--- src/rtl/tile_blitter.sv ---
// Tile blitter: draws one TILE_W x TILE_H tile at a latched origin into the
// VGA adapter pixel port, one pixel slot per clock, with screen-edge clipping.
module tile_blitter #(
  parameter int TILE_W   = 8,
  parameter int TILE_H   = 8,
  parameter int X_W      = 8,
  parameter int Y_W      = 7,
  parameter int COLOR_W  = 3,
  parameter int SCREEN_W = 160,
  parameter int SCREEN_H = 120
) (
  input  logic                      CLOCK_50,
  input  logic                      reset,
  input  logic                      start,
  input  logic [1:0]                mode,
  input  logic [X_W-1:0]            x_in,
  input  logic [Y_W-1:0]            y_in,
  input  logic [COLOR_W-1:0]        fg_color,
  input  logic [COLOR_W-1:0]        bg_color,
  input  logic [TILE_W*TILE_H-1:0]  glyph,
  output logic                      busy,
  output logic                      done,
  output logic                      plot,
  output logic [X_W-1:0]            x_out,
  output logic [Y_W-1:0]            y_out,
  output logic [COLOR_W-1:0]        color_out
);

  localparam int NPIX = TILE_W * TILE_H;
  localparam int CW   = (TILE_W > 1) ? $clog2(TILE_W) : 1;
  localparam int RW   = (TILE_H > 1) ? $clog2(TILE_H) : 1;
  localparam int IW   = (NPIX > 1) ? $clog2(NPIX) : 1;
  localparam logic [X_W:0]  SCREEN_W_L = (X_W+1)'(SCREEN_W);
  localparam logic [Y_W:0]  SCREEN_H_L = (Y_W+1)'(SCREEN_H);
  localparam logic [CW-1:0] COL_LAST   = CW'(TILE_W - 1);
  localparam logic [RW-1:0] ROW_LAST   = RW'(TILE_H - 1);

  typedef enum logic [1:0] {IDLE, DRAW, DONE} state_t;

  state_t               state_reg, state_next;
  logic [CW-1:0]        col_reg, col_next;
  logic [RW-1:0]        row_reg, row_next;
  logic [X_W-1:0]       x0_reg, x0_next;
  logic [Y_W-1:0]       y0_reg, y0_next;
  logic [1:0]           mode_reg, mode_next;
  logic [COLOR_W-1:0]   fg_reg, fg_next;
  logic [COLOR_W-1:0]   bg_reg, bg_next;
  logic [NPIX-1:0]      glyph_reg, glyph_next;
  logic                 busy_next, done_next, plot_next;
  logic [X_W-1:0]       x_next;
  logic [Y_W-1:0]       y_next;
  logic [COLOR_W-1:0]   color_next;

  logic [X_W:0]         sum_x;
  logic [Y_W:0]         sum_y;
  logic [IW-1:0]        pix_idx;
  logic                 pix_bit, pix_on, visible;
  logic [COLOR_W-1:0]   pix_color;

  // One extra bit on the coordinate sums so origins near the wrap point clip
  // instead of wrapping back onto the left/top of the screen.
  assign sum_x   = {1'b0, x0_reg} + (X_W+1)'(col_reg);
  assign sum_y   = {1'b0, y0_reg} + (Y_W+1)'(row_reg);
  assign visible = (sum_x < SCREEN_W_L) && (sum_y < SCREEN_H_L);
  assign pix_idx = IW'(row_reg) * IW'(TILE_W) + IW'(col_reg);
  assign pix_bit = glyph_reg[pix_idx];

  always_comb begin
    pix_on    = 1'b1;
    pix_color = fg_reg;
    case (mode_reg)
      2'b00:   pix_color = fg_reg;
      2'b01:   pix_color = pix_bit ? fg_reg : bg_reg;
      2'b10:   pix_on    = pix_bit;
      default: pix_color = '0;
    endcase
  end

  always_comb begin
    state_next = state_reg;
    col_next   = col_reg;
    row_next   = row_reg;
    x0_next    = x0_reg;
    y0_next    = y0_reg;
    mode_next  = mode_reg;
    fg_next    = fg_reg;
    bg_next    = bg_reg;
    glyph_next = glyph_reg;
    busy_next  = busy;
    done_next  = 1'b0;
    plot_next  = 1'b0;
    x_next     = x_out;
    y_next     = y_out;
    color_next = color_out;
    case (state_reg)
      IDLE: begin
        if (start) begin
          x0_next    = x_in;
          y0_next    = y_in;
          mode_next  = mode;
          fg_next    = fg_color;
          bg_next    = bg_color;
          glyph_next = glyph;
          col_next   = '0;
          row_next   = '0;
          busy_next  = 1'b1;
          state_next = DRAW;
        end
      end
      DRAW: begin
        if (visible && pix_on) begin
          plot_next  = 1'b1;
          x_next     = sum_x[X_W-1:0];
          y_next     = sum_y[Y_W-1:0];
          color_next = pix_color;
        end
        if (col_reg == COL_LAST) begin
          col_next = '0;
          if (row_reg == ROW_LAST) state_next = DONE;
          else                     row_next   = row_reg + 1'b1;
        end else begin
          col_next = col_reg + 1'b1;
        end
      end
      DONE: begin
        done_next  = 1'b1;
        busy_next  = 1'b0;
        state_next = IDLE;
      end
      default: state_next = IDLE;
    endcase
  end

  always_ff @(posedge CLOCK_50 or posedge reset) begin
    if (reset) begin
      state_reg <= IDLE;
      col_reg   <= '0;
      row_reg   <= '0;
      x0_reg    <= '0;
      y0_reg    <= '0;
      mode_reg  <= '0;
      fg_reg    <= '0;
      bg_reg    <= '0;
      glyph_reg <= '0;
      busy      <= 1'b0;
      done      <= 1'b0;
      plot      <= 1'b0;
      x_out     <= '0;
      y_out     <= '0;
      color_out <= '0;
    end else begin
      state_reg <= state_next;
      col_reg   <= col_next;
      row_reg   <= row_next;
      x0_reg    <= x0_next;
      y0_reg    <= y0_next;
      mode_reg  <= mode_next;
      fg_reg    <= fg_next;
      bg_reg    <= bg_next;
      glyph_reg <= glyph_next;
      busy      <= busy_next;
      done      <= done_next;
      plot      <= plot_next;
      x_out     <= x_next;
      y_out     <= y_next;
      color_out <= color_next;
    end
  end

endmodule
--- config.mk ---
export PLATFORM = asap7
export DESIGN_NAME = tile_blitter
export DESIGN_NICKNAME = d
export VERILOG_FILES = /design/src/rtl/tile_blitter.sv
export SDC_FILE = /design/constraint.sdc
export NUM_CORES = 1
export LEC_CHECK = 0
export BUFFER_PORTS_ARGS = -buffer_cell BUFx2_ASAP7_75t_R
export CAP_MARGIN = 15
export CORE_ASPECT_RATIO = 2
export CORE_UTILIZATION = 60
export CORNER = TC
export CTS_CLUSTER_DIAMETER = 8
export DETAILED_ROUTE_END_ITERATION = 7
export GPL_TIMING_DRIVEN = 0
export PLACE_DENSITY = 0.85
export SYNTH_ARGS = -nofsm -noshare
export SYNTH_HDL_FRONTEND = slang
export SYNTH_SLANG_ARGS = --single-unit
--- constraint.sdc ---
# times in ps, capacitances in fF
create_clock -name CLOCK_50 -period 725 [get_ports CLOCK_50]
set_clock_uncertainty 10 [all_clocks]
set_input_delay 108.75 -clock CLOCK_50 [delete_from_list [all_inputs] [get_ports CLOCK_50]]
set_output_delay 108.75 -clock CLOCK_50 [all_outputs]
set_load 2 [all_outputs]
--- asap7_excerpts/config.mk ---
# Excerpt of asap7/config.mk
# A value set with ?= is a default, which the design's own settings replace.
export DONT_USE_CELLS          = *x1p*_ASAP7* *xp*_ASAP7*
export DONT_USE_CELLS          += SDF* ICG*
export IO_PLACER_H             ?= M4
export IO_PLACER_V             ?= M5
export MIN_ROUTING_LAYER       ?= M2
export MIN_CLK_ROUTING_LAYER   ?= M4
export MAX_ROUTING_LAYER       ?= M7
--- asap7_excerpts/tech.lef ---
# Excerpt of asap7/lef/asap7_tech_1x_201209.lef
LAYER M2
  TYPE ROUTING ;
  DIRECTION HORIZONTAL ;
  WIDTH 0.018 ;
  PITCH 0.045 0.036 ;
END M2
LAYER M3
  TYPE ROUTING ;
  DIRECTION VERTICAL ;
  PITCH 0.036 ;
  WIDTH 0.018 ;
END M3
LAYER M4
  TYPE ROUTING ;
  DIRECTION HORIZONTAL ;
  PITCH 0.048 ;
  WIDTH 0.024 ;
END M4
LAYER M5
  TYPE ROUTING ;
  DIRECTION VERTICAL ;
  PITCH 0.048 ;
  WIDTH 0.024 ;
END M5
LAYER M6
  TYPE ROUTING ;
  DIRECTION HORIZONTAL ;
  PITCH 0.064 ;
  WIDTH 0.032 ;
END M6
LAYER M7
  TYPE ROUTING ;
  DIRECTION VERTICAL ;
  PITCH 0.064 ;
  WIDTH 0.032 ;
  TYPE ROUTING ;
  DIRECTION VERTICAL ;
END M7
# Excerpt of asap7/lef/asap7sc7p5t_28_R_1x_220121a.lef
SITE asap7sc7p5t
  CLASS CORE ;
  SIZE 0.054 BY 0.270 ;
END asap7sc7p5t
--- asap7_excerpts/setRC.tcl ---
# Excerpt of asap7/setRC.tcl
# kohm/um and fF/um, for estimates until the routed wires are extracted.
set_layer_rc -layer M2 -resistance 4.62311E-02 -capacitance 1.84542E-01
set_layer_rc -layer M3 -resistance 3.63251E-02 -capacitance 1.53955E-01
set_layer_rc -layer M4 -resistance 2.03083E-02 -capacitance 1.89434E-01
set_layer_rc -layer M5 -resistance 1.93005E-02 -capacitance 1.71593E-01
set_layer_rc -layer M6 -resistance 1.18619E-02 -capacitance 1.76146E-01
set_layer_rc -layer M7 -resistance 1.25311E-02 -capacitance 1.47030E-01
set_wire_rc -signal -resistance 3.23151E-02 -capacitance 1.73323E-01
set_wire_rc -clock -resistance 5.13971E-02 -capacitance 1.44549E-01
--- asap7_excerpts/cells.lib ---
/* An excerpt, not the whole library; the values are those that the flow read. Cells: for some kinds
   of gate, the type with the most total area after synthesis of the first run. Some cells of the
   worst setup path after synthesis of the first run are included. Delay tables are given for some
   arcs of that path, cut to the rows and columns near its slews and loads. Further tables are
   examples, with their first few index points only. All files have the units and conditions of the
   first. Other cells, attributes and tables are omitted. */
/* asap7/lib/NLDM/asap7sc7p5t_AO_RVT_TT_nldm_211120.lib.gz */
library (asap7sc7p5t_AO_RVT_TT_nldm_211120) {
  delay_model : table_lookup;
  capacitive_load_unit (1,ff);
  leakage_power_unit : "1pW";
  time_unit : "1ps";
  voltage_unit : "1V";
  input_threshold_pct_fall : 50;
  input_threshold_pct_rise : 50;
  nom_temperature : 25;
  nom_voltage : 0.7;
  output_threshold_pct_fall : 50;
  output_threshold_pct_rise : 50;
  slew_lower_threshold_pct_fall : 10;
  slew_lower_threshold_pct_rise : 10;
  slew_upper_threshold_pct_fall : 90;
  slew_upper_threshold_pct_rise : 90;
  operating_conditions (PVT_0P7V_25C) {
    process : 1;
    temperature : 25;
    voltage : 0.7;
  }
  lu_table_template (delay_template_7x7_x1) {
    variable_1 : input_net_transition;
    variable_2 : total_output_net_capacitance;
  }
  cell (AO21x2_ASAP7_75t_R) {
    area : 0.10206;
    pin (Y) {
      direction : output;
      function : "(A1 * A2) + (B)";
      timing () {
        related_pin : "A2";
        timing_sense : positive_unate;
        timing_type : combinational;
        cell_rise (delay_template_7x7_x1) {
          index_1 ("10, 20");
          index_2 ("1.44, 2.88");
          values ( \
            "21.8529, 25.5125", \
            "24.8748, 28.5894" \
          );
        }
      }
    }
    pin (A1) {
      direction : input;
      capacitance : 0.556339;
    }
    pin (A2) {
      direction : input;
      capacitance : 0.5718;
    }
    pin (B) {
      direction : input;
      capacitance : 0.572446;
    }
  }
}
/* asap7/lib/NLDM/asap7sc7p5t_INVBUF_RVT_TT_nldm_220122.lib.gz */
library (asap7sc7p5t_INVBUF_RVT_TT_nldm_211120) {
  lu_table_template (delay_template_7x7_x1) {
    variable_1 : input_net_transition;
    variable_2 : total_output_net_capacitance;
  }
  cell (BUFx12f_ASAP7_75t_R) {
    area : 0.26244;
    pin (Y) {
      direction : output;
      function : "A";
      timing () {
        related_pin : "A";
        timing_sense : positive_unate;
        timing_type : combinational;
        cell_rise (delay_template_7x7_x1) {
          index_1 ("20, 40, 80");
          index_2 ("5.76, 11.52");
          values ( \
            "20.194, 22.7676", \
            "25.062, 27.7024", \
            "31.7529, 34.5034" \
          );
        }
      }
    }
    pin (A) {
      direction : input;
      capacitance : 2.34288;
    }
  }
}
/* asap7/lib/NLDM/asap7sc7p5t_OA_RVT_TT_nldm_211120.lib.gz */
library (asap7sc7p5t_OA_RVT_TT_nldm_211120) {
  lu_table_template (delay_template_7x7_x1) {
    variable_1 : input_net_transition;
    variable_2 : total_output_net_capacitance;
  }
  cell (OA211x2_ASAP7_75t_R) {
    area : 0.11664;
    pin (Y) {
      direction : output;
      function : "(A1 * B * C) + (A2 * B * C)";
      timing () {
        related_pin : "A2";
        timing_sense : positive_unate;
        timing_type : combinational;
        cell_fall (delay_template_7x7_x1) {
          index_1 ("10, 20, 40, 80");
          index_2 ("1.44, 2.88");
          values ( \
            "32.887, 36.8456", \
            "35.7935, 39.7477", \
            "42.454, 46.3592", \
            "53.2941, 57.3994" \
          );
        }
      }
    }
    pin (A1) {
      direction : input;
      capacitance : 0.488092;
    }
    pin (A2) {
      direction : input;
      capacitance : 0.516908;
    }
    pin (B) {
      direction : input;
      capacitance : 0.393812;
    }
    pin (C) {
      direction : input;
      capacitance : 0.404454;
    }
  }
  cell (OA21x2_ASAP7_75t_R) {
    area : 0.10206;
    leakage_power () {
      value : 177.822;
    }
    pin (Y) {
      direction : output;
      function : "(A1 * B) + (A2 * B)";
    }
    pin (A1) {
      direction : input;
      capacitance : 0.554684;
    }
    pin (A2) {
      direction : input;
      capacitance : 0.584891;
    }
    pin (B) {
      direction : input;
      capacitance : 0.572654;
    }
  }
}
/* asap7/lib/NLDM/asap7sc7p5t_SEQ_RVT_TT_nldm_220123.lib */
library (asap7sc7p5t_SEQ_RVT_TT_nldm_220123) {
  power_lut_template (passive_power_template_7x1) {
    variable_1 : input_transition_time;
  }
  cell (DFFASRHQNx1_ASAP7_75t_R) {
    area : 0.37908;
    leakage_power () {
      value : 288.555;
    }
    pin (QN) {
      direction : output;
      function : "IQN";
    }
    pin (CLK) {
      direction : input;
      capacitance : 0.462899;
      internal_power () {
        when : "(!D * !RESETN * !SETN * !QN)";
        rise_power (passive_power_template_7x1) {
          index_1 ("5, 10");
          values ( \
            "0.267014, 0.264108" \
          );
        }
      }
    }
    pin (D) {
      direction : input;
      capacitance : 0.561679;
    }
    pin (RESETN) {
      direction : input;
      capacitance : 0.73979;
    }
    pin (SETN) {
      direction : input;
      capacitance : 1.07945;
    }
    ff (IQN,IQNN) {
      clear : "!SETN";
      clocked_on : "CLK";
      next_state : "!D";
      preset : "!RESETN";
    }
  }
}
/* asap7/lib/NLDM/asap7sc7p5t_SIMPLE_RVT_TT_nldm_211120.lib.gz */
library (asap7sc7p5t_SIMPLE_RVT_TT_nldm_211120) {
  lu_table_template (delay_template_7x7_x1) {
    variable_1 : input_net_transition;
    variable_2 : total_output_net_capacitance;
  }
  cell (NAND2x1_ASAP7_75t_R) {
    area : 0.08748;
    leakage_power () {
      value : 91.2355;
    }
    pin (Y) {
      direction : output;
      function : "(!A) + (!B)";
    }
    pin (A) {
      direction : input;
      capacitance : 0.990183;
    }
    pin (B) {
      direction : input;
      capacitance : 0.990331;
    }
  }
  cell (NAND2x2_ASAP7_75t_R) {
    area : 0.1458;
    pin (Y) {
      direction : output;
      function : "(!A) + (!B)";
      timing () {
        related_pin : "A";
        timing_sense : negative_unate;
        timing_type : combinational;
        cell_rise (delay_template_7x7_x1) {
          index_1 ("20, 40");
          index_2 ("2.88, 5.76, 11.52");
          values ( \
            "18.69, 24.5359, 36.0475", \
            "25.2834, 32.0861, 43.7188" \
          );
        }
      }
    }
    pin (A) {
      direction : input;
      capacitance : 1.92205;
    }
    pin (B) {
      direction : input;
      capacitance : 2.03952;
    }
  }
  cell (OR2x2_ASAP7_75t_R) {
    area : 0.08748;
    leakage_power () {
      value : 150.186;
    }
    pin (Y) {
      direction : output;
      function : "(A) + (B)";
    }
    pin (A) {
      direction : input;
      capacitance : 0.506717;
    }
    pin (B) {
      direction : input;
      capacitance : 0.520764;
    }
  }
  cell (OR4x2_ASAP7_75t_R) {
    area : 0.11664;
    pin (Y) {
      direction : output;
      function : "(A) + (B) + (C) + (D)";
      timing () {
        related_pin : "C";
        timing_sense : positive_unate;
        timing_type : combinational;
        cell_fall (delay_template_7x7_x1) {
          index_1 ("10, 20, 40");
          index_2 ("2.88, 5.76");
          values ( \
            "50.5605, 57.9563", \
            "52.5477, 59.9689", \
            "56.399, 63.8025" \
          );
        }
      }
    }
    pin (A) {
      direction : input;
      capacitance : 0.594252;
    }
    pin (B) {
      direction : input;
      capacitance : 0.551577;
    }
    pin (C) {
      direction : input;
      capacitance : 0.548324;
    }
    pin (D) {
      direction : input;
      capacitance : 0.565738;
    }
  }
}
### Cells and area after synthesis of the first run, for the excerpt's cell types

Cells by type:

| cell | count | area of all instances (um^2) |
|---|---|---|
| DFFASRHQNx1 | 116 | 43.973 |
| OA21x2 | 92 | 9.390 |
| NAND2x1 | 90 | 7.873 |
| OR2x2 | 42 | 3.674 |
| OA211x2 | 25 | 2.916 |
| BUFx12f | 2 | 0.525 |
| AO21x2 | 4 | 0.408 |
| NAND2x2 | 1 | 0.146 |
| OR4x2 | 1 | 0.117 |
| other types (32) | 242 | 22.118 |
| total | 615 | 91.140 |

### Worst setup path after synthesis of the first run, arc by arc

Ideal clock, no wire load.

| launch | value |
|---|---|
| path kind | flip-flop to flip-flop |
| clock arrival at the launching flip-flop | 0.0 ps |

Arcs:

| cell | pins | edge in and out | input slew (ps) | fanout | load capacitance (fF) | cell delay (ps) |
|---|---|---|---|---|---|---|
| DFFASRHQNx1 | CLK -> QN | rise -> fall | 0.0 | 11 | 6.93 | 83.3 |
| OA22x2 | B1 -> Y | fall -> fall | 63.6 | 1 | 0.50 | 37.1 |
| OA22x2 | B1 -> Y | fall -> fall | 10.0 | 2 | 1.06 | 26.4 |
| OR4x2 | C -> Y | fall -> fall | 11.1 | 5 | 3.58 | 52.6 |
| OA211x2 | A2 -> Y | fall -> fall | 25.1 | 3 | 1.56 | 37.8 |
| OA31x2 | B1 -> Y | fall -> fall | 16.0 | 10 | 6.95 | 43.2 |
| NAND2x2 | A -> Y | fall -> rise | 31.2 | 10 | 7.50 | 32.3 |
| BUFx12f | A -> Y | rise -> rise | 42.8 | 10 | 8.41 | 26.7 |
| AO21x2 | A2 -> Y | rise -> rise | 12.6 | 1 | 0.56 | 20.4 |

| at the end point | value |
|---|---|
| arrival | 359.8 ps |
| data required time | 696.2 ps |
| path slack | 336.4 ps |

==> flow_metrics.tcl, run 1 <==
set metrics [dict create \
    std_cell_rows 64 \
    synth_area_leaders "DFFASRHQNx1 (48%), OA21x2 (10%), NAND2x1 (8.6%), OR2x2 (4.0%), INVx1 (3.3%)" \
    nets 953 \
    worst_path_largest_cell_delay_ps 101 \
    grt.overflow.total 0 \
    ant_nets 0 \
    portBuffers 110 \
    io_pins 111 \
    setup_viol 0 \
    dp_hpwl_um 1490 \
    grt_pass1_wl_um 3000 \
    cts_hold_buf 0 \
    synthCells 615 \
    arrival_ps 511 \
    cts_max_path_buffers 2 \
    min_path_type "primary input to register" \
    routedWlPerCell_um 1.89 \
    crit_required_ps 778 \
    first_global_vias 6199 \
    final_util 0.762 \
    die_w_um 10.7 \
    cp_max_fo 11 \
    ys_seq_area_frac 0.482 \
    firstDrtPassIters 4 \
    hold_viol 0 \
    crit_path_top_delay_cell "DFFASRHQNx1" \
    worstSetupPathType "register to register" \
    cts_tree "built" \
    largest_register_ffs 64 \
    finalSetupTns_ps 0 \
    ctsResizeCount 0 \
    maxCapViolCount 0 \
    post-route-period-util 0.633 \
    max_slew_margin 0.580 \
    place_congestion 0.607 \
    clock-root-buffer "BUFx4" \
    finish.instance_area_um2 114 \
    viasPerCell 6.51 \
    syn_area_um2 91.1 \
    first_iter_violations 132 \
    worst_r2r_path_depth 9 \
    die_y_um 19.4 \
    synth.avg_cell_area_um2 0.148 \
    worstHoldPathCells 2 \
    period_minus_slack_ps 459 \
    yosysTopAreaCellShare 0.482 \
    track_usage 0.115 \
    yosys.area.top_type "DFFASRHQNx1" \
    die_area_um2 208 \
    placed_area_um2 109 \
    tightestPinTransition_ps 135 \
    ys_types 41 \
    coreArea_um2 149 \
    worstSetupEndpointType "register" \
    max-vdd-ir-drop_v 0.00328 \
    dr_total_vias 6524 \
    status "finished, final reports clean" \
    cts_setup_buffers 0 \
    slew_violations 0 \
    critical-path-top-delay-family "compound AO/OA/AOI/OAI gates" \
    cts_buffers 17 \
    p_leak_nw 80.0 \
    grt_max_degree 47 \
    area_delta_synth_final_pct 24.8 \
    grt_setup_unrepaired "false" \
    drt-total-wl_um 1890 \
    diodes 0 \
    h-tree-depth 4 \
    yosysWarnings 1 \
    cp-start-kind "register" \
    drc 0 \
    fmax_mhz 2180 \
    cellPowerDensity_nw_per_um2 10600 \
    drive_gt1_frac 0.444 \
    synth_seq_cells 116 \
    clk_pin_slew_ps 15 \
    cp.depth 9 \
    path_buf_inv 3 \
    clk_latency_ps 84 \
    cts.sinks 116 \
    start_util 0.610 \
    cp_cell_sequence "INVx2, BUFx2, OA211x2, OR3x1, AOI221x1, NAND3x2, NAND2x2, BUFx12f, AO21x2" \
]
==> cell usage in the layout, fill, tap and decap left out, types with 3 or more instances in the layout <==
| cell | n |
|---|---|
| INVx4 | 5 |
| AO22x1 | 4 |
| XNOR2x2 | 6 |
| INVx3 | 4 |
| TIEHIx1 | 116 |
| NOR3x1 | 3 |
| AOI221x1 | 5 |
| AND3x1 | 14 |
| AO221x1 | 4 |
| AO21x2 | 4 |
| OA22x2 | 3 |
| AOI21x1 | 5 |
| AND4x1 | 6 |
| OR3x1 | 14 |
| OAI21x1 | 5 |
| OA33x2 | 3 |
| OA31x2 | 4 |
| AND2x2 | 18 |
| OA211x2 | 25 |
| DFFASRHQNx1 | 116 |
| BUFx10 | 18 |
| NAND2x1 | 90 |
| BUFx2 | 138 |
| AO21x1 | 25 |
| INVx1 | 68 |
| BUFx3 | 4 |
| OA21x2 | 92 |
| XOR2x2 | 6 |
| OR2x2 | 42 |
==> per-layer routing <==
metal,share of wire,track usage,vias to the layer above,wire length (um)
M4,0.11,0.0358,88,204
M7,0,0,-,0
M2,0.31,0.231,3510,578
M1,-,-,2427,-
M3,0.53,0.246,499,1010
M6,0,0,0,0
M5,0.051,0.0486,0,96
==> metrics by stage <==
stage	worst slack, ps	total power (W)	hold slack [ps]	cells
after global routing	261	0.00124	32.6	1002
final	266	0.00121	37.6	1002
after detailed placement	285	0.000996	48.4	970
after floorplan	296	0.000907	46.1	730
after CTS	277	0.00120	36.2	1002
after global placement	202	0.000986	47.7	968
==> area by class of cell <==
cell class,count,area (um2)
Multi-Input combinational cell,393,40.9
Clock inverter,10,0.860
Clock buffer,22,4.20
Tie cell,116,5.07
Sequential cell,116,44.0
Timing Repair Buffer,112,8.78
Fill cell,775,35.5
Buffer,35,3.13
Inverter,70,3.11
Tap cell,128,3.73
==> cells by family (layout without fill, tap and decap cells) <==
family	count (synthesis)	in the layout	share of synthesized area
other cells	1	116	0.000480
buf+inv	105	249	0.0681
fa+ha+maj	2	2	0.00448
xor+xnor	12	12	0.0211
compound gates	184	184	0.228
flops	116	116	0.482
simple gates	195	195	0.195
==> worst reg2reg max path: cells and delay by family, from the launching register on <==
family / cells / stage delay [ps]
compound gates: 3 / 112
buf+inv: 3 / 108
simple gates: 3 / 106
flops: 1 / 101
==> report_power, final <==
part           leakage [nW]  switching (W)  internal (W)  total (W)
clock network          7.19      0.0000841      0.000124   0.000209
registers              21.4      0.0000709      0.000333   0.000404
logic                  51.4       0.000272      0.000321   0.000593
==> synthesized netlist by cell type (all sizes together) <==
| master | n |
|---|---|
| NAND3 | 2 |
| OA211 | 25 |
| OA22 | 3 |
| OAI21 | 5 |
| OA31 | 4 |
| AOI211 | 2 |
| OR4 | 1 |
| DFFASRHQN | 116 |
| XOR2 | 6 |
| AOI221 | 5 |
| AOI21 | 5 |
| AND3 | 14 |
| AOI22 | 1 |
| AO21 | 29 |
| TIEHI | 1 |
| NOR3 | 3 |
| BUF | 35 |
| AO22 | 4 |
| XNOR2 | 6 |
| OR3 | 14 |
| AO221 | 4 |
| OA21 | 92 |
| OA33 | 3 |
| OR5 | 1 |
| NAND2 | 91 |
| INV | 70 |
| NOR2 | 2 |
| AND4 | 6 |
| AO31 | 1 |
| FA | 2 |
| OR2 | 42 |
| AO32 | 1 |
| AND5 | 1 |
| AND2 | 18 |
==> final timing paths <==
| kind | slack (ps) | start | to |
|---|---|---|---|
| setup reg to reg | 266 | col_reg[1]$_DFFE_PP0P_ | x_out[2]$_DFFE_PP0P_ |
| hold / removal | 38 | glyph[8] | glyph_reg[8]$_DFFE_PP0P_ |
| min in group asynchronous | 44 | reset | y0_reg[4]$_DFFE_PP0P_ |
| hold reg to reg | 48 | y_out[0]$_DFFE_PP0P_ | y_out[0]$_DFFE_PP0P_ |
| setup / recovery | 266 | col_reg[1]$_DFFE_PP0P_ | x_out[2]$_DFFE_PP0P_ |
| max in group asynchronous | 551 | reset | glyph_reg[29]$_DFFE_PP0P_ |
Power figures use the tool's default switching activity.
==> run 2: changes to the inputs <==
--- a/config.mk
+++ b/config.mk
@@ -8,12 +8,12 @@
 export BUFFER_PORTS_ARGS = -buffer_cell BUFx2_ASAP7_75t_R
 export CAP_MARGIN = 15
 export CORE_ASPECT_RATIO = 2
-export CORE_UTILIZATION = 60
+export CORE_UTILIZATION = 52
 export CORNER = TC
 export CTS_CLUSTER_DIAMETER = 8
 export DETAILED_ROUTE_END_ITERATION = 7
 export GPL_TIMING_DRIVEN = 0
-export PLACE_DENSITY = 0.85
+export PLACE_DENSITY = 0.78
 export SYNTH_ARGS = -nofsm -noshare
 export SYNTH_HDL_FRONTEND = slang
 export SYNTH_SLANG_ARGS = --single-unit
==> constraint.sdc (replaced) <==
# times in ps, capacitances in fF
create_clock -name CLOCK_50 -period 405 [get_ports CLOCK_50]
set_clock_uncertainty 10 [all_clocks]
set_input_delay 60.75 -clock CLOCK_50 [delete_from_list [all_inputs] [get_ports CLOCK_50]]
set_output_delay 60.75 -clock CLOCK_50 [all_outputs]
set_load 2 [all_outputs]
==> flow_metrics.tcl, run 2 (synthesis results as in run 1) <==
set metrics [dict create \
    status "finished, final reports clean" \
    grt_pass1_wl_um 3160 \
    diodes 0 \
    first_iter_violations 153 \
    die_y_um 20.7 \
    drt-total-wl_um 2010 \
    grt.overflow.total 0 \
    worst_path_largest_cell_delay_ps 55 \
    p_leak_nw 85.4 \
    cts.sinks 116 \
    fmax_mhz 2530 \
    nets 1021 \
    start_util 0.527 \
    p_int_w 0.00144 \
    layout_common_cells "BUFx2 (200), DFFASRHQNx1 (116), TIEHIx1 (116)" \
    crit_required_ps 459 \
    multi_input_area_um2 41.3 \
    clk_pin_slew_ps 15 \
    seq_area_um2 44.0 \
    max-vdd-ir-drop_v 0.00588 \
    maxCapViolCount 0 \
    coreArea_um2 173 \
    min_path_type "primary input to register" \
    portBuffers 110 \
    p_comb_frac 0.505 \
    cts_max_path_buffers 2 \
    max_slew_margin 0.560 \
    cp_cell_sequence "BUFx3, BUFx6f, BUFx2, OA211x2, OA33x2, NAND3x2, NAND3x2, NAND2x2, BUFx12f, AO21x2" \
    std_cell_rows 69 \
    die_area_um2 235 \
    grt_max_degree 47 \
    firstDrtPassIters 4 \
    dr_total_vias 6831 \
    tightestPinTransition_ps 141 \
    cp-start-kind "register" \
    clockPowerShare 0.170 \
    cellPowerDensity_nw_per_um2 18500 \
    clock-root-buffer "BUFx4" \
    p_switching_w 0.000773 \
    worstSetupPathType "register to register" \
    whs_ps 2.91 \
    hold_viol 0 \
    layout_commonest_cell "BUFx2" \
    area_delta_synth_final_pct 31.2 \
    viasPerCell 6.33 \
    dpl_worst_slack_ps -38.7 \
    seqPwrFrac 0.325 \
    crit_path_top_delay_cell "DFFASRHQNx1" \
    clk_latency_ps 85 \
    io_pins 111 \
    setup_viol 0 \
    slew_violations 0 \
    cts_buffers 17 \
    arrival_ps 450 \
    largest_register_ffs 64 \
    die_w_um 11.4 \
    first_global_vias 6504 \
    critPathMostFrequentCell "NAND3x2" \
    setup_ws_ps 9.45 \
    ant_nets 0 \
    power_w 0.00221 \
    dp_hpwl_um 1490 \
    worstSetupEndpointType "register" \
    grt_setup_unrepaired "false" \
    cp_max_fo 11 \
    switching_share 0.350 \
    drc 0 \
    drive_gt1_frac 0.484 \
    place_congestion 0.559 \
    fillCellCount 896 \
    track_usage 0.107 \
    routedWlPerCell_um 1.86 \
    post-route-period-util 0.977 \
    cts_tree "built" \
    period_minus_slack_ps 396 \
    h-tree-depth 4 \
]
run 2: metrics by stage:
step	instances	setup TNS, ps	instance area, um2	util
after global routing	1080	0	120	0.691
after floorplan	730	0	96.2	-
after CTS	1073	0	119	0.686
after global placement	978	-8035	108	0.625
after detailed placement	980	-519	109	0.630
final	1080	0	120	0.691
run 2: path summary, 6_finish.rpt:
path,start,endpoint,slack [ps],cells after the start
max reg2reg,col_reg[1]$_DFFE_PP0P_,x_out[2]$_DFFE_PP0P_,9,10
min reg2reg,y_out[1]$_DFFE_PP0P_,y_out[1]$_DFFE_PP0P_,48,1
max in group asynchronous,reset,glyph_reg[31]$_DFFE_PP0P_,254,5
min,start,busy$_DFFE_PP0P_,3,3
min in group asynchronous,reset,x_out[1]$_DFFE_PP0P_,19,4
max,col_reg[1]$_DFFE_PP0P_,x_out[2]$_DFFE_PP0P_,9,10
run 2: layout make-up:
cell class,instances,share of cell area
timing repair buffer,178,0.115
inverter,70,0.0260
clock inverter,6,0.00402
tie,116,0.0424
sequential,116,0.368
buffer,35,0.0263
clock buffer,26,0.0387
tap,138,0.0337
multi-input combinational,395,0.346
run 2: what timing repair did:
| item | 4_1_cts | 5_1_grt |
|---|---|---|
| pin swaps | 3 | 1 |
| cloned | 1 | 1 |
| gates resized for setup | 0 | 2 |
| hold buffers | 56 | 4 |
| endpoints found under the hold margin | 89 | 4 |
| setup buffers | 4 | 2 |
| endpoints found under the setup margin | 19 | 7 |
run 2: layer usage:
metal / routed length (um) / GRT usage
M3: 1090 / 0.229
M4: 214 / 0.0366
M5: 74 / 0.0343
M6: 0 / 0
M7: 0 / 0
M2: 637 / 0.221
run 2: power by group through the flow:
stage	logic [W]	clock network (W)	registers, W
after detailed placement	0.00105	0	0.000730
after CTS	0.00109	0.000378	0.000718
after floorplan	0.000911	0	0.000712
final	0.00111	0.000376	0.000718
after global routing	0.00116	0.000389	0.000728
after global placement	0.00104	0	0.000732
run 2: critical path, delay by kind of cell (launching register included):
kind                   cells  cell delay [ps]
AO/OA/AOI/OAI              3              110
flip-flops                 1               55
AND/OR/NAND/NOR            3               83
buffers and inverters      4              108
==> run 3: changes to the inputs <==
--- a/config.mk
+++ b/config.mk
@@ -5,6 +5,7 @@
 export SDC_FILE = /design/constraint.sdc
 export NUM_CORES = 1
 export LEC_CHECK = 0
+export ABC_AREA = 1
 export BUFFER_PORTS_ARGS = -buffer_cell BUFx2_ASAP7_75t_R
 export CAP_MARGIN = 15
 export CORE_ASPECT_RATIO = 2
==> flow_metrics.tcl, run 3 <==
set metrics [dict create \
    synth-simple-area-share 0.215 \
    synth_area_leaders "DFFASRHQNx1 (46%), NOR2x1 (13%), AO21x1 (8.9%), OAI21x1 (6.6%), NAND2x1 (4.8%)" \
    die_area_um2 245 \
    firstDrtPassIters 4 \
    layout_common_cells "BUFx2 (223), NOR2x1 (134), DFFASRHQNx1 (116), TIEHIx1 (116), AO21x1 (97)" \
    layout_commonest_cell "BUFx2" \
    crit_path_top_delay_cell "DFFASRHQNx1" \
    final_util 0.722 \
    drive_gt1_frac 0.335 \
    slew_violations 0 \
    first_global_vias 6956 \
    path_buf_inv 3 \
    grt_pass1_wl_um 3350 \
    multi_input_area_um2 45.2 \
    critical-path-top-delay-family "simple AND/OR/NAND/NOR gates" \
    grt_max_degree 47 \
    maxCapViolCount 0 \
    syn_area_um2 95.5 \
    crit_required_ps 458 \
    first_iter_violations 82 \
    synth_common_cells "NOR2x1 (139), DFFASRHQNx1 (116), AO21x1 (97)" \
    post-route-period-util 0.998 \
    seq_area_um2 44.0 \
    p_leak_nw 86.5 \
    cp_cell_sequence "INVx3, NAND2x2, OAI21x1, NOR2x1, AOI21x1, AND2x2, NOR2x1, NAND2x1, NAND2x1, AOI21x1, BUFx3, BUFx6f, NAND2x1, OAI21x1" \
    synthCells 683 \
    die_w_um 11.6 \
    dpl_worst_slack_ps -22.1 \
    ant_nets 0 \
    hold_viol 0 \
    dp_hpwl_um 1610 \
    clk_latency_ps 84 \
    ys.flop_type "DFFASRHQNx1" \
    track_usage 0.108 \
    cts_max_path_buffers 2 \
    r2r_slack_ps 1 \
    clk_pin_slew_ps 14 \
    io_pins 111 \
    period_minus_slack_ps 404 \
    worstSetupEndpointType "register" \
    critPathMostFrequentCell "NAND2x1" \
    ys_seq_area_frac 0.460 \
    cp.depth 14 \
    die_y_um 21.2 \
    cts_tree "built" \
    grt_setup_unrepaired "true" \
    synth_seq_cells 116 \
    setup_ws_ps 0.985 \
    fmax_mhz 2480 \
    portBuffers 110 \
    routedWlPerCell_um 1.81 \
    viasPerCell 5.91 \
    worstSetupPathType "register to register" \
    arrival_ps 457 \
    synth_comb_area_leader "compound AO/OA/AOI/OAI gates" \
    drt-total-wl_um 2180 \
    largest_register_ffs 64 \
    yosysTopAreaCellShare 0.460 \
    grt.overflow.total 0 \
    yosysWarnings 1 \
    place_congestion 0.556 \
    cp-start-kind "register" \
    ys_types 30 \
    worst_path_largest_cell_delay_ps 80 \
    min_path_type "primary input to asynchronous set/reset pin" \
    max_slew_margin 0.686 \
    cts.sinks 116 \
    ys_async_sr_fraction 1.00 \
    yosys.area.top_type "DFFASRHQNx1" \
    synth-compound-area-share 0.221 \
    std_cell_rows 70 \
    drc 0 \
    fillCellCount 944 \
    synthXorXnorAreaFrac 0.0269 \
    start_util 0.532 \
    area_delta_synth_final_pct 35.8 \
    nets 1140 \
    dr_total_vias 7099 \
    max-vdd-ir-drop_v 0.00731 \
    synth_fa_ha_area_frac 0.00565 \
    coreArea_um2 180 \
    diodes 0 \
    cellPowerDensity_nw_per_um2 19400 \
    h-tree-depth 4 \
    clock-root-buffer "BUFx4" \
    tightestPinTransition_ps 100 \
    cts_buffers 17 \
    post-synth-top-count-cell "NOR2x1" \
    setup_viol 0 \
    synth.avg_cell_area_um2 0.140 \
    status "finished, final reports clean" \
    worst_r2r_path_depth 14 \
    cp_max_fo 7 \
]
## run 3: area by class of cell
type                    instances  area share
plain buffers                  37      0.0313
clock buffers                  26      0.0372
clock inverters                 6     0.00349
inverters                      81      0.0284
multi-input cells             448       0.349
flip-flops and latches        116       0.339
well taps                     140      0.0315
tie cells                     116      0.0391
repair buffers                231       0.141
## run 3: power breakdown
part | switching [W] | internal (W)
Clock | 0.000142 | 0.000246
Sequential | 0.000156 | 0.000580
Combinational | 0.000740 | 0.000648
## run 3: logic make-up (layout without fill, tap and decap cells)
group / after synthesis / after routing
adder cells (fa/ha/maj): 3 / 3
XOR/XNOR: 16 / 16
flip-flops: 116 / 116
AO/OA/AOI/OAI: 203 / 203
buffers and inverters: 118 / 381
AND/OR/NAND/NOR: 226 / 226
other: 1 / 116
## run 3: stage by stage
stage | total power [W] | instance area [um2] | hold WS (ps) | cells | TNS [ps]
2_1_floorplan | 0.00177 | 101 | 44.8 | 798 | 0
3_3_place_gp | 0.00193 | 113 | 46.5 | 1048 | -8091
3_5_place_dp | 0.00195 | 114 | 46.9 | 1050 | -261
4_1_cts | 0.00236 | 126 | 1.75 | 1174 | -0.959
5_1_grt | 0.00260 | 130 | 0.0765 | 1201 | -20.0
6_report | 0.00251 | 130 | 2.07 | 1201 | 0
## run 3: metal layers
layer / track usage / wire, um / vias to the layer above
M1: - / - / 2785
M2: 0.186 / 632 / 3867
M3: 0.264 / 1310 / 348
M4: 0.0287 / 139 / 97
M5: 0.0412 / 97 / 2
M6: 0 / 0 / 0
M7: 0 / 0 / -
## run 3: final timing paths
check	start	endpoint
setup / recovery	col_reg[1]$_DFFE_PP0P_	x_out[2]$_DFFE_PP0P_
max in group asynchronous	reset	glyph_reg[5]$_DFFE_PP0P_
setup reg to reg	col_reg[1]$_DFFE_PP0P_	x_out[2]$_DFFE_PP0P_
hold / removal	reset	x_out[4]$_DFFE_PP0P_
min in group CLOCK_50	glyph[32]	glyph_reg[32]$_DFFE_PP0P_
hold reg to reg	x_out[5]$_DFFE_PP0P_	x_out[5]$_DFFE_PP0P_
## run 3: tightest hold or removal path, delay by kind of cell
kind / cells / cell delay [ps]
buffers and inverters: 3 / 69
## run 3: what timing repair did
| action | in CTS | in global routing |
|---|---|---|
| gates cloned | 0 | 3 |
| gates resized for setup | 1 | 34 |
| hold endpoints to repair | 114 | 1 |
| hold buffers | 88 | 1 |
| pin swaps | 1 | 10 |
| endpoints found under the setup margin | 16 | 18 |
| setup buffers | 4 | 23 |
